$ cat src/rtl/booth_seq_mult.sv
// booth_seq_mult: sequential radix-2 Booth multiplier.
// Performs one Booth recoding step per clock. A product is ready WIDTH+1
// cycles after the operation is accepted. Operations can be signed or
// unsigned, chosen separately for each operation.
//
// Ports:
//   clk        system clock, rising edge
//   rst        asynchronous active-high reset
//   start      requests an operation (accepted in IDLE or DONE)
//   is_signed  1 = two's-complement operands, 0 = unsigned
//   x, y       multiplicand / multiplier, sampled on the accepting edge
//   salida     registered 2*WIDTH-bit product, held until the next result
//   busy       high while iterating
//   done       one-cycle pulse after salida is updated
module booth_seq_mult #(
    parameter int WIDTH = 4
) (
    input  logic                 clk,
    input  logic                 rst,
    input  logic                 start,
    input  logic                 is_signed,
    input  logic [WIDTH-1:0]     x,
    input  logic [WIDTH-1:0]     y,
    output logic [2*WIDTH-1:0]   salida,
    output logic                 busy,
    output logic                 done
);

    // Counter holds 0..WIDTH.
    localparam int CW = $clog2(WIDTH + 2);

    typedef enum logic [1:0] {
        IDLE = 2'b00,
        RUN  = 2'b01,
        DONE = 2'b10
    } state_t;

    state_t           state_r;
    state_t           state_nxt_s;
    logic [WIDTH+1:0] a_r;
    logic [WIDTH+1:0] a_nxt_s;
    logic [WIDTH+1:0] sum_s;
    logic [WIDTH+1:0] m_ext_s;
    logic [WIDTH:0]   m_r;
    logic [WIDTH:0]   q_r;
    logic [WIDTH:0]   q_nxt_s;
    logic             q_m1_r;
    logic [CW-1:0]    cnt_r;
    logic             load_s;
    logic             last_s;

    // One Booth step: conditional add/subtract, then arithmetic shift of {A,Q,Q-1}.
    always_comb begin
        m_ext_s = {m_r[WIDTH], m_r};
        case ({q_r[0], q_m1_r})
            2'b01:   sum_s = a_r + m_ext_s;
            2'b10:   sum_s = a_r - m_ext_s;
            default: sum_s = a_r;
        endcase
        a_nxt_s = {sum_s[WIDTH+1], sum_s[WIDTH+1:1]};
        q_nxt_s = {sum_s[0], q_r[WIDTH:1]};
    end

    // Acceptance and last-step qualifiers.
    always_comb begin
        load_s = start && ((state_r == IDLE) || (state_r == DONE));
        last_s = (state_r == RUN) && (cnt_r == CW'(WIDTH));
    end

    // Next-state logic.
    always_comb begin
        state_nxt_s = state_r;
        case (state_r)
            IDLE: begin
                if (start) begin
                    state_nxt_s = RUN;
                end else begin
                    state_nxt_s = IDLE;
                end
            end
            RUN: begin
                if (last_s) begin
                    state_nxt_s = DONE;
                end else begin
                    state_nxt_s = RUN;
                end
            end
            DONE: begin
                if (start) begin
                    state_nxt_s = RUN;
                end else begin
                    state_nxt_s = IDLE;
                end
            end
            default: state_nxt_s = IDLE;
        endcase
    end

    // State register plus registered busy/done, both derived from the next state.
    always_ff @(posedge clk or posedge rst) begin
        if (rst) begin
            state_r <= IDLE;
            busy    <= 1'b0;
            done    <= 1'b0;
        end else begin
            state_r <= state_nxt_s;
            busy    <= (state_nxt_s == RUN);
            done    <= (state_nxt_s == DONE);
        end
    end

    // Datapath: load extended operands on accept, iterate in RUN, capture the product on the last step.
    always_ff @(posedge clk or posedge rst) begin
        if (rst) begin
            a_r    <= '0;
            q_r    <= '0;
            m_r    <= '0;
            q_m1_r <= 1'b0;
            cnt_r  <= '0;
            salida <= '0;
        end else if (load_s) begin
            // The extra operand bit makes unsigned values positive in two's complement.
            m_r    <= is_signed ? {x[WIDTH-1], x} : {1'b0, x};
            q_r    <= is_signed ? {y[WIDTH-1], y} : {1'b0, y};
            a_r    <= '0;
            q_m1_r <= 1'b0;
            cnt_r  <= '0;
        end else if (state_r == RUN) begin
            a_r    <= a_nxt_s;
            q_r    <= q_nxt_s;
            q_m1_r <= q_r[0];
            cnt_r  <= cnt_r + CW'(1);
            if (last_s) begin
                // The exact product always fits in the low 2*WIDTH bits of {A,Q}.
                salida <= {a_nxt_s[WIDTH-2:0], q_nxt_s};
            end else begin
                salida <= salida;
            end
        end else begin
            a_r    <= a_r;
            q_r    <= q_r;
            m_r    <= m_r;
            q_m1_r <= q_m1_r;
            cnt_r  <= cnt_r;
            salida <= salida;
        end
    end

endmodule

$ cat config.mk
export PLATFORM = asap7
export DESIGN_NAME = booth_seq_mult
export DESIGN_NICKNAME = d
export VERILOG_FILES = /design/src/rtl/booth_seq_mult.sv
export SDC_FILE = /design/constraint.sdc
export NUM_CORES = 1
export LEC_CHECK = 0
export ABC_AREA = 0
export ABC_CLOCK_PERIOD_IN_PS = 370
export BUFFER_PORTS_ARGS = -buffer_cell BUFx2_ASAP7_75t_R
export CORE_UTILIZATION = 47
export CORNER = TC
export CTS_CLUSTER_SIZE = 25
export DETAILED_ROUTE_END_ITERATION = 8
export PLACE_DENSITY = 0.79
export SLEW_MARGIN = 20
export SYNTH_ARGS = -nofsm -noshare
export SYNTH_HDL_FRONTEND = slang
export SYNTH_SLANG_ARGS = --single-unit
$ cat constraint.sdc
# times in ps, capacitances in fF
create_clock -name clk -period 370 [get_ports clk]
set_clock_uncertainty 20 [all_clocks]
set_input_delay 37 -clock clk [delete_from_list [all_inputs] [get_ports clk]]
set_output_delay 37 -clock clk [all_outputs]
set_load 2 [all_outputs]
---- After elaboration in Yosys (flattened, before gate mapping) ----
Index checks and enable logic that the tools add are counted.
cells by class
  add/sub/neg operators ................... 3
  eq/ne operators ......................... 7
  multiplexer cells ....................... 14
  bitwise logic cells ..................... 1
  reduce and logical (&&, ||, !) cells .... 7
operators by type and width
  operator                                             count
  2-to-1 mux 5 bit                                     4
  2-to-1 mux 6 bit                                     2
  case mux 6 bit (2 select lines)                      1
  adder 6 bit                                          1
  equality test 2 x 1 -> 1 bit, second input constant  3
  equality test 2 bit, second input constant           3
  2-to-1 mux 3 bit                                     2
  subtractor 6 bit                                     1
  case mux 2 bit (2 select lines)                      1
  adder 3 x 1 -> 3 bit, second input constant          1
  equality test 3 bit, second input constant           1
  2-to-1 mux 1 bit                                     3
  AND reduction 3 bit                                  1
  logical AND 1 bit                                    2
  logical NOT 2 bit                                    1
  2-to-1 mux 2 bit                                     1
  nonzero test 2 bit                                   1
  OR reduction 2 bit                                   1
  logical OR 1 bit                                     1
  NOT 1 bit                                            1
word-level totals
  flip-flop bits (word level) ............. 32
  output and inout port bits .............. 10
  logic and storage cells ................. 41

---- Longest topological paths before layout ----
Gate-level depths: netlist of run 1.
  word-level depth ........................ 5
  gate-level depth with buffers ........... 10
  gate-level depth less buffers ........... 9

---- Least setup slack after synthesis of run 1 ----
Ideal clock, no wire load.
  path kind ............................... register to register
  start point ............................. register q_r[0]
  end point ............................... register a_r[3]
  setup time .............................. 27.5 ps
  arrival time ............................ 298.3 ps
  data required time ...................... 322.5 ps
  path slack .............................. 24.2 ps
  stages on the path, launching flop included .. 11
  period minus slack after synthesis ...... 345.8 ps
  cells stage by stage .................... DFFASRHQNx1 -> BUFx6f -> INVx4 -> AO21x1 -> XNOR2x2 -> FAx1 -> INVx1 -> MAJx2 -> MAJx2 -> XNOR2x2 -> OAI22x1
on the way
  cells in the longest elaborated chain, start to end .. 4
  elaborated cells on any way between the ends .. 5
  those cells by class .................... 2 x eq/ne; 3 x mux
RTL lines
  what                                                                        RTL line  text
  start, declared                                                             45        logic [WIDTH:0] q_r;
  start signal, assigned                                                      124       q_r <= is_signed ? {y[WIDTH-1], y} : {1'b0, y};
  start signal, assigned                                                      130       q_r <= q_nxt_s;
  start signal, assigned                                                      141       q_r <= q_r;
  equality test 2 bit / equality test 2 x 1 -> 1 bit (equally long branches)  55        case ({q_r[0], q_m1_r})
  case mux 6 bit (2 select lines) (*)                                         55
  2-to-1 mux 6 bit (*)                                                        128       end else if (state_r == RUN) begin
  2-to-1 mux 6 bit (*)                                                        121       end else if (load_s) begin
  end signal, assigned                                                        129       a_r <= a_nxt_s;
  end signal, assigned                                                        140       a_r <= a_r;
  end, declared                                                               40        logic [WIDTH+1:0] a_r;
Mark *: on every way between the ends. The rest lies on a longest branch, timed or not. The select of a mux whose other input is x is not followed.
A chain may end at the register's enable or synchronous reset.

---- Final worst setup path of run 1 ----
  start point ............................. register q_r[0]
  end point ............................... register a_r[2]
The elaborated chain is that of the path after synthesis.

==> results of run 1 <==
## layer usage
metal / wire (microns) / part of all wire
M2: 179 / 0.36
M3: 246 / 0.50
M4: 48 / 0.097
M5: 20 / 0.040
M6: 0 / 0
M7: 0 / 0
## worst min path at each step
stage                     startpoint  endpoint  slack (ps)  cells after the start
after floorplan                 x[2]    m_r[2]          28                      1
after global placement          x[2]    m_r[2]          44                      2
after detailed placement        x[2]    m_r[2]          44                      2
after CTS                      start    a_r[3]         0.5                      3
after global routing             rst  cnt_r[1]           3                      4
final                            rst  cnt_r[1]           4                      4
## stage by stage
stage,power [mW],worst slack [ps],util
after floorplan,0.643,24.2,-
after global placement,0.695,25.3,0.562
after detailed placement,0.701,21.0,0.562
after CTS,0.774,20.3,0.591
after global routing,0.803,11.6,0.601
final,0.774,20.0,0.601
## critical path, cell delays in order (launching register included)
cell and delay [ps]:
DFFASRHQNx1 75, BUFx3 34, OA33x2 45, AND2x4 27
OA211x2 38, OR4x1 44, XNOR2x1 28, OAI22x1 17
## what timing repair did
action | in CTS | in global routing
endpoints found under the hold margin | 9 | 6
gates resized for setup | 0 | 0
endpoints found under the setup margin | 0 | 0
hold buffers | 10 | 4
## cells in the final DEF (no fill, tap or decap), types with 5 or more instances in the layout
master	n
OA21x2	13
XNOR2x2	8
BUFx2	41
DFFASRHQNx1	29
TIEHIx1	29
AO32x1	8
AND2x2	15
NAND2x1	12
AO21x1	20
BUFx3	5
AND3x1	6
OA211x2	8
INVx1	27
## logic make-up after synthesis
group	after synthesis	share of synthesized area
adder cells (fa/ha/maj)	3	0.0177
buffers and inverters	35	0.0736
flip-flops	29	0.417
other	1	0.00166
AND/OR/NAND/NOR	49	0.170
XOR/XNOR	12	0.0736
AO/OA/AOI/OAI	60	0.246
## layout make-up
| cell class | count | share of cell area |
|---|---|---|
| Multi-Input combinational cell | 124 | 0.409 |
| Clock buffer | 8 | 0.0259 |
| Sequential cell | 29 | 0.336 |
| Tie cell | 29 | 0.0388 |
| Inverter | 29 | 0.0411 |
| Tap cell | 54 | 0.0482 |
| Timing Repair Buffer | 42 | 0.100 |
## power by group
part	total (mW)	internal, mW	switching, mW
clock network	0.0718	0.0388	0.0329
registers	0.207	0.159	0.0473
logic	0.495	0.273	0.222
## sequential cells by signal, indices dropped and copies added, names as in the netlist
signal  cells
done        1
cnt_r       3
a_r         5
q_r         5
m_r         5
salida      8
busy        1
q_m1_r      1
==> impl_metrics.yaml, run 1 <==
cells_and_area:
  multiInputGateArea_sq_um: 13.4
  layout-drive-gt1-share: 0.421
  layout.nets: 273
  instances_no_fill: 315
  insertedDiodeCount: 0
  fillers: 296
  area_growth_pct: 24.0
  stdcell_area_sq_um: 32.7
  regArea_sq_um: 11.0
critical_path:
  rr_worst_depth: 7
  crit_fanout: 7
  r2r-end: "a_r[2]"
  cp-endpoint: "a_r[2]"
  r2r_start: "q_r[0]"
  arrival_ps: 360
  worst-setup-path-type: "flop to flop"
  endpoint_kind: "flop"
  crit_path_start_kind: "flop"
  rrSetupSlack_ps: 20
  startpoint: "q_r[0]"
  worstPathRequired_ps: 380
yosys:
  syn_area_per_cell_sq_um: 0.139
  synth.most_common_cell: "DFFASRHQNx1"
  yosys.area.top_type: "DFFASRHQNx1"
  synth_cell_types: 34
  synth.top_cells.by_count: "DFFASRHQNx1 (29), INVx1 (27), AO21x1 (20)"
  ys_ff_latch: 29
  syn_area_sq_um: 26.3
  ys_warn_count: 1
  seq_area_frac_synth: 0.417
  synth_ff_type: "DFFASRHQNx1"
  synthArstFlopShare: 1.00
  synthTopCellsByArea: "DFFASRHQNx1 (42%), AO21x1 (6.6%), OA21x2 (5.0%)"
  syn_inst: 189
  yosysTopAreaCellShare: 0.417
power_and_ir_drop:
  leakage_nw: 21.9
  power.density_nw_per_um2: 23700
  ir_drop_mv: 4.93
global_route:
  use_m4: 0.0280
  grt_pass1_wl_microns: 808
  overflow: 0
  grt_pass1_vias: 1804
  use_m3: 0.147
  grt_busiest_layer: "M2"
  gr-usage-m2: 0.151
  grt_start_max_net_pins: 30
  track_usage: 0.0725
placed_design:
  gp_congestion: 0.514
  numPortBuffers: 21
  dp_cells: 291
  dp_hpwl_microns: 356
  dpl_cell_area_sq_um: 30.5
timing:
  slew_headroom: 0.634
  fin_setup_tns_ps: 0
  whs_ps: 3.62
  tightest_slew_ps: 117
  max_freq_mhz: 2860
  finalWorstPathRequiredPeriod_ps: 350
  finalHoldViolCount: 0
  period_share: 0.946
  slew_viol_final: 0
  setup_violations: 0
  rsz0062_at_grt: "false"
flow_run:
  cap_violations: 0
clocking:
  root_buffer: "BUFx2"
  post-cts-setup-buffers: 0
  clockBufferDepth: 2
  cts_buffers: 5
  htreeDepth: 2
  clk_pin_slew_ps: 30
  cts_tree: "built"
  clk_latency_ps: 51
  clkSinkCount: 29
die:
  ioPinCount: 22
  start_util: 0.485
  die_y_microns: 9.49
  num_rows: 27
  fp.coreArea_sq_um: 54.3
  fp.dieW_microns: 9.49
  die_area_sq_um: 90.0
status:
  status: "completed"
drt:
  wirelength_microns: 495
  viasPerCell: 6.24
  route.detailed.drc: 0
  first_pass_iters: 4
  routedWlPerCell_microns: 1.57
  drtAntennaViolNets: 0
  drt_iter0_drc: 29
  vias: 1965
worst_hold_path:
  min_path_type: "primary input to asynchronous set/reset pin"
(Power assumes the default switching activity.)
==> inputs of run 2 (changes only) <==
--- a/config.mk
+++ b/config.mk
@@ -8,11 +8,14 @@
 export ABC_AREA = 0
 export ABC_CLOCK_PERIOD_IN_PS = 370
 export BUFFER_PORTS_ARGS = -buffer_cell BUFx2_ASAP7_75t_R
+export CAP_MARGIN = 0
 export CORE_UTILIZATION = 47
 export CORNER = TC
 export CTS_CLUSTER_SIZE = 25
 export DETAILED_ROUTE_END_ITERATION = 8
+export HOLD_SLACK_MARGIN = 10.0
 export PLACE_DENSITY = 0.79
+export REMOVE_ABC_BUFFERS = 1
 export SLEW_MARGIN = 20
 export SYNTH_ARGS = -nofsm -noshare
 export SYNTH_HDL_FRONTEND = slang
==> run 2 against run 1 <==
First-iteration DRC count shrank 24%. Via count fell by 2.6%. Sequential power hardly changed. Register-to-register slack better by 2 ps. Setup slack gained 1.5 ps. Maximum frequency up 0.43%. Total power is 1.8% lower. Routed wire length shrank 2.6%. Final cell count stayed put. Sequential cell count unchanged. Clock-buffer cell count is 1 lower. Global-route usage down 0.42 points.
==> impl_metrics.yaml, run 2 (synthesis gave the netlist of run 1 again) <==
timing:
  slew_headroom: 0.622
  fin_setup_tns_ps: 0
  finalHoldViolCount: 0
  setup_violations: 0
  finalWorstPathRequiredPeriod_ps: 348
  max_freq_mhz: 2870
  period_share: 0.942
  tightest_slew_ps: 121
  rsz0062_at_grt: "false"
  slew_viol_final: 0
clocking:
  hold_buffers: 12
  clk_latency_ps: 50
  cts_buffers: 5
  root_buffer: "BUFx2"
  htreeDepth: 2
  post-cts-setup-buffers: 0
  cts_tree: "built"
  ctsResizeCount: 0
  clockBufferDepth: 2
  clk_pin_slew_ps: 29
  clkSinkCount: 29
cells_and_area:
  layout.nets: 273
  area_growth_pct: 23.4
  utilization: 0.598
  largest_reg_flops: 8
  regMostFlops: "salida"
  final_cell_mix: "BUFx2 (41), DFFASRHQNx1 (29), TIEHIx1 (29), INVx1 (27), AO21x1 (20)"
  instances_no_fill: 315
  stdcell_area_sq_um: 32.5
  insertedDiodeCount: 0
  layout-drive-gt1-share: 0.421
  final_common_cell: "BUFx2"
placed_design:
  dp_cells: 291
  dpl_cell_area_sq_um: 30.5
  gp_congestion: 0.503
  dp_hpwl_microns: 360
  numPortBuffers: 21
die:
  fp.dieW_microns: 9.49
  num_rows: 27
  die_area_sq_um: 90.0
  fp.coreArea_sq_um: 54.3
  start_util: 0.485
  ioPinCount: 22
  die_y_microns: 9.49
drt:
  first_pass_iters: 3
  m4_length_microns: 44
  drt_iter0_drc: 22
  drtAntennaViolNets: 0
  route.detailed.drc: 0
  m3_length_microns: 237
  routedWlPerCell_microns: 1.53
  wl_m2_microns: 182
  vias: 1913
  viasPerCell: 6.07
  wirelength_microns: 482
power_and_ir_drop:
  leakage_nw: 21.6
  power.density_nw_per_um2: 23400
  ir_drop_mv: 5.33
  power.total_mw: 0.760
flow_run:
  cap_violations: 0
critical_path:
  rr_worst_depth: 7
  r2r-end: "a_r[2]"
  rrSetupSlack_ps: 22
  worst-setup-path-type: "flop to flop"
  arrival_ps: 358
  crit_path_start_kind: "flop"
  endpoint_kind: "flop"
  worstPathRequired_ps: 379
  r2r_start: "q_r[0]"
  crit_fanout: 7
global_route:
  overflow: 0
  track_usage: 0.0682
  grt_pass1_vias: 1743
  grt_start_max_net_pins: 30
  grt_pass1_wl_microns: 773
worst_hold_path:
  min_path_type: "primary input to asynchronous set/reset pin"
status:
  status: "completed"
[run 2: cell types whose count changed in the layout (fill, tap and decap cells not counted)]
| cell | change |
|---|---|
| BUFx10 | -2 |
| BUFx8 | +1 |
| INVx3 | +1 |
[run 2: how the worst max path moves through the flow]
stage / from / endpoint / slack [ps] / cells past startpoint
final: q_r[0] / a_r[2] / 22 / 7
after global routing: q_r[0] / a_r[3] / 14 / 9
after CTS: q_r[0] / a_r[2] / 22 / 7
after detailed placement: q_r[0] / a_r[3] / 22 / 9
after global placement: q_r[0] / a_r[3] / 25 / 9
after floorplan: q_r[0] / a_r[3] / 9 / 9
[run 2: area by class of cell]
type / instances / area (sq um)
well taps: 54 / 1.57
flip-flops and latches: 29 / 11.0
tie cells: 29 / 1.27
fillers: 316 / 21.8
multi-input cells: 124 / 13.4
repair buffers: 42 / 3.28
clock buffers: 7 / 0.612
inverters: 29 / 1.34
clock inverters: 1 / 0.0729
[run 2: routing by layer]
metal,track usage,share of wire
M7,0,0
M6,0,0
M5,0.0202,0.037
M4,0.0207,0.091
M3,0.137,0.49
M2,0.154,0.38
[run 2: metrics by stage]
stage	hold WS, ps	worst slack, ps
global route	14.1	14.5
floorplan	27.7	8.79
global placement	44.2	24.8
finish	14.6	21.5
detailed placement	44.5	21.8
CTS	14.8	21.8
[run 2: power breakdown]
| group | total [mW] | internal (mW) | leakage [nW] | switching, mW |
|---|---|---|---|---|
| clock | 0.0586 | 0.0264 | 0.725 | 0.0322 |
| sequential | 0.206 | 0.159 | 5.05 | 0.0467 |
| combinational | 0.495 | 0.273 | 15.8 | 0.223 |
[run 2: critical path, cell delays in order (launching register included)]
cell and delay [ps]:
DFFASRHQNx1 75, BUFx3 34, OA33x2 45, AND2x4 26
OA211x2 38, OR4x1 43, XNOR2x1 28, OAI22x1 17
==> inputs of run 3 (changes only) <==
--- a/config.mk
+++ b/config.mk
@@ -5,7 +5,7 @@
 export SDC_FILE = /design/constraint.sdc
 export NUM_CORES = 1
 export LEC_CHECK = 0
-export ABC_AREA = 0
+export ABC_AREA = 1
 export ABC_CLOCK_PERIOD_IN_PS = 370
 export BUFFER_PORTS_ARGS = -buffer_cell BUFx2_ASAP7_75t_R
 export CAP_MARGIN = 0
==> run 3 against run 2 <==
First-iteration DRC count up 91%. Area after synthesis up 4.0%. Non-clock buffer count grew 2. Critical path type unchanged.
==> impl_metrics.yaml, run 3 <==
placed_design:
  gp_congestion: 0.500
  dp_hpwl_microns: 349
  numPortBuffers: 21
clocking:
  root_buffer: "BUFx2"
  clk_latency_ps: 50
  clkSinkCount: 29
  htreeDepth: 2
  post-cts-setup-buffers: 0
  cts_tree: "built"
  clk_pin_slew_ps: 29
  ctsResizeCount: 0
  clockBufferDepth: 2
  hold_buffers: 15
  cts_buffers: 5
global_route:
  grt_pass1_vias: 1763
  track_usage: 0.0670
  overflow: 0
  grt_pass1_wl_microns: 772
  grt_start_max_net_pins: 30
yosys:
  seq_area_frac_synth: 0.401
  synth_cell_types: 34
  yosysTopAreaCellShare: 0.401
  synth_simple_gate_area_frac: 0.226
  synth.top_cells.by_count: "INVx1 (32), DFFASRHQNx1 (29), NOR2x1 (18)"
  ys_warn_count: 1
  syn_area_sq_um: 27.4
  ys_ff_latch: 29
  syn_area_per_cell_sq_um: 0.137
  synthXorXnorAreaFrac: 0.0415
  synthArstFlopShare: 1.00
  synth_compound_area_frac: 0.229
  synth_ff_type: "DFFASRHQNx1"
  synth_comb_area_leader: "compound AO/OA/AOI/OAI gates"
  synth.most_common_cell: "INVx1"
  synthTopCellsByArea: "DFFASRHQNx1 (40%), AOI21x1 (6.0%), NOR2x1 (5.7%)"
  syn_inst: 200
  synthAdderAreaFrac: 0.00745
  yosys.area.top_type: "DFFASRHQNx1"
die:
  fp.dieW_microns: 9.63
  die_y_microns: 9.63
  die_area_sq_um: 92.8
  ioPinCount: 22
  start_util: 0.497
  num_rows: 27
  fp.coreArea_sq_um: 55.1
cells_and_area:
  insertedDiodeCount: 0
  layout-drive-gt1-share: 0.300
  area_growth_pct: 23.1
  layout.nets: 285
  largest_reg_flops: 8
  final_common_cell: "BUFx2"
  final_cell_mix: "BUFx2 (45), INVx1 (32), DFFASRHQNx1 (29), TIEHIx1 (29), NOR2x1 (18)"
  regMostFlops: "salida"
timing:
  rsz0062_at_grt: "false"
  period_share: 0.918
  finalHoldViolCount: 0
  finalWorstPathRequiredPeriod_ps: 340
  fin_setup_tns_ps: 0
  max_freq_mhz: 2940
  slew_headroom: 0.679
  setup_violations: 0
  tightest_slew_ps: 103
  slew_viol_final: 0
flow_run:
  cap_violations: 0
drt:
  drt_iter0_drc: 42
  m4_length_microns: 41
  m3_length_microns: 228
  vias: 1898
  wl_m2_microns: 174
  viasPerCell: 5.80
  route.detailed.drc: 0
  first_pass_iters: 4
  wirelength_microns: 458
  routedWlPerCell_microns: 1.40
  drtAntennaViolNets: 0
critical_path:
  endpoint_kind: "flop"
  worstPathRequired_ps: 383
  crit_fanout: 8
  worst-setup-path-type: "flop to flop"
  crit_path_start_kind: "flop"
  arrival_ps: 353
worst_hold_path:
  min_path_type: "primary input to asynchronous set/reset pin"
status:
  status: "completed"
==> run 3: cell count changes in the layout (fill, tap and decap cells not counted), sizes merged, moves of 9 or more <==
| cell | previous run | this run |
|---|---|---|
| AOI21 | 2 | 14 |
| OAI21 | 1 | 11 |
| OA21 | 13 | 1 |
| NOR2 | 4 | 20 |
| INV | 30 | 39 |
==> run 3: layer usage <==
| metal | GRT usage | vias up | share of wire |
|---|---|---|---|
| M3 | 0.133 | 91 | 0.50 |
| M4 | 0.0263 | 16 | 0.090 |
| M7 | 0 | - | 0 |
| M6 | 0 | 0 | 0 |
| M2 | 0.146 | 1034 | 0.38 |
| M1 | - | 757 | - |
| M5 | 0.0222 | 0 | 0.031 |
==> run 3: layout make-up <==
cell class	instances	area, sq um
Clock buffer	8	0.846
Timing Repair Buffer	44	3.40
Inverter	39	1.84
Tie cell	29	1.27
Multi-Input combinational cell	124	13.8
Fill cell	300	21.4
Tap cell	54	1.57
Sequential cell	29	11.0
==> run 3: worst max-delay path: stages (launching register included) <==
cell and delay (ps):
DFFASRHQNx1 91, INVx4 19, NAND2x2 22, NAND2x1 28, NAND2x1 18, FAx1 25
INVx1 26, NOR2x1 22, NAND2x1 12, AOI21x1 14, OAI21x1 12, AOI21x1 13
==> run 3: per-stage QoR <==
stage	cells	worst slack, ps	hold WS (ps)	utilization	area [sq um]
floorplan	221	42.3	23.7	-	27.9
global placement	299	35.5	41.6	0.568	31.3
detailed placement	299	30.1	42.0	0.568	31.3
CTS	322	28.7	10.3	0.603	33.2
global route	327	14.2	12.7	0.612	33.7
finish	327	30.2	12.2	0.612	33.7
==> run 3: final timing paths <==
| check | startpoint | end | slack (ps) | cells past startpoint |
|---|---|---|---|---|
| hold / removal | rst | salida[3] | 12 | 4 |
| hold reg to reg | salida[0] | salida[0] | 48 | 2 |
| max in group asynchronous | rst | m_r[4] | 228 | 6 |
| setup / recovery | q_r[0] | a_r[3] | 30 | 11 |
| setup reg to reg | q_r[0] | a_r[3] | 30 | 11 |
| min in group clk | x[3] | m_r[3] | 16 | 4 |
==> run 3: kinds of logic after synthesis <==
group / Yosys count
XOR/XNOR: 7
other: 1
buffers and inverters: 46
flip-flops: 29
AO/OA/AOI/OAI: 55
AND/OR/NAND/NOR: 61
adder cells (fa/ha/maj): 1
Power of run 3 is not shown: default switching activity piles up to over one toggle a cycle in this logic, so the estimate is an artifact.
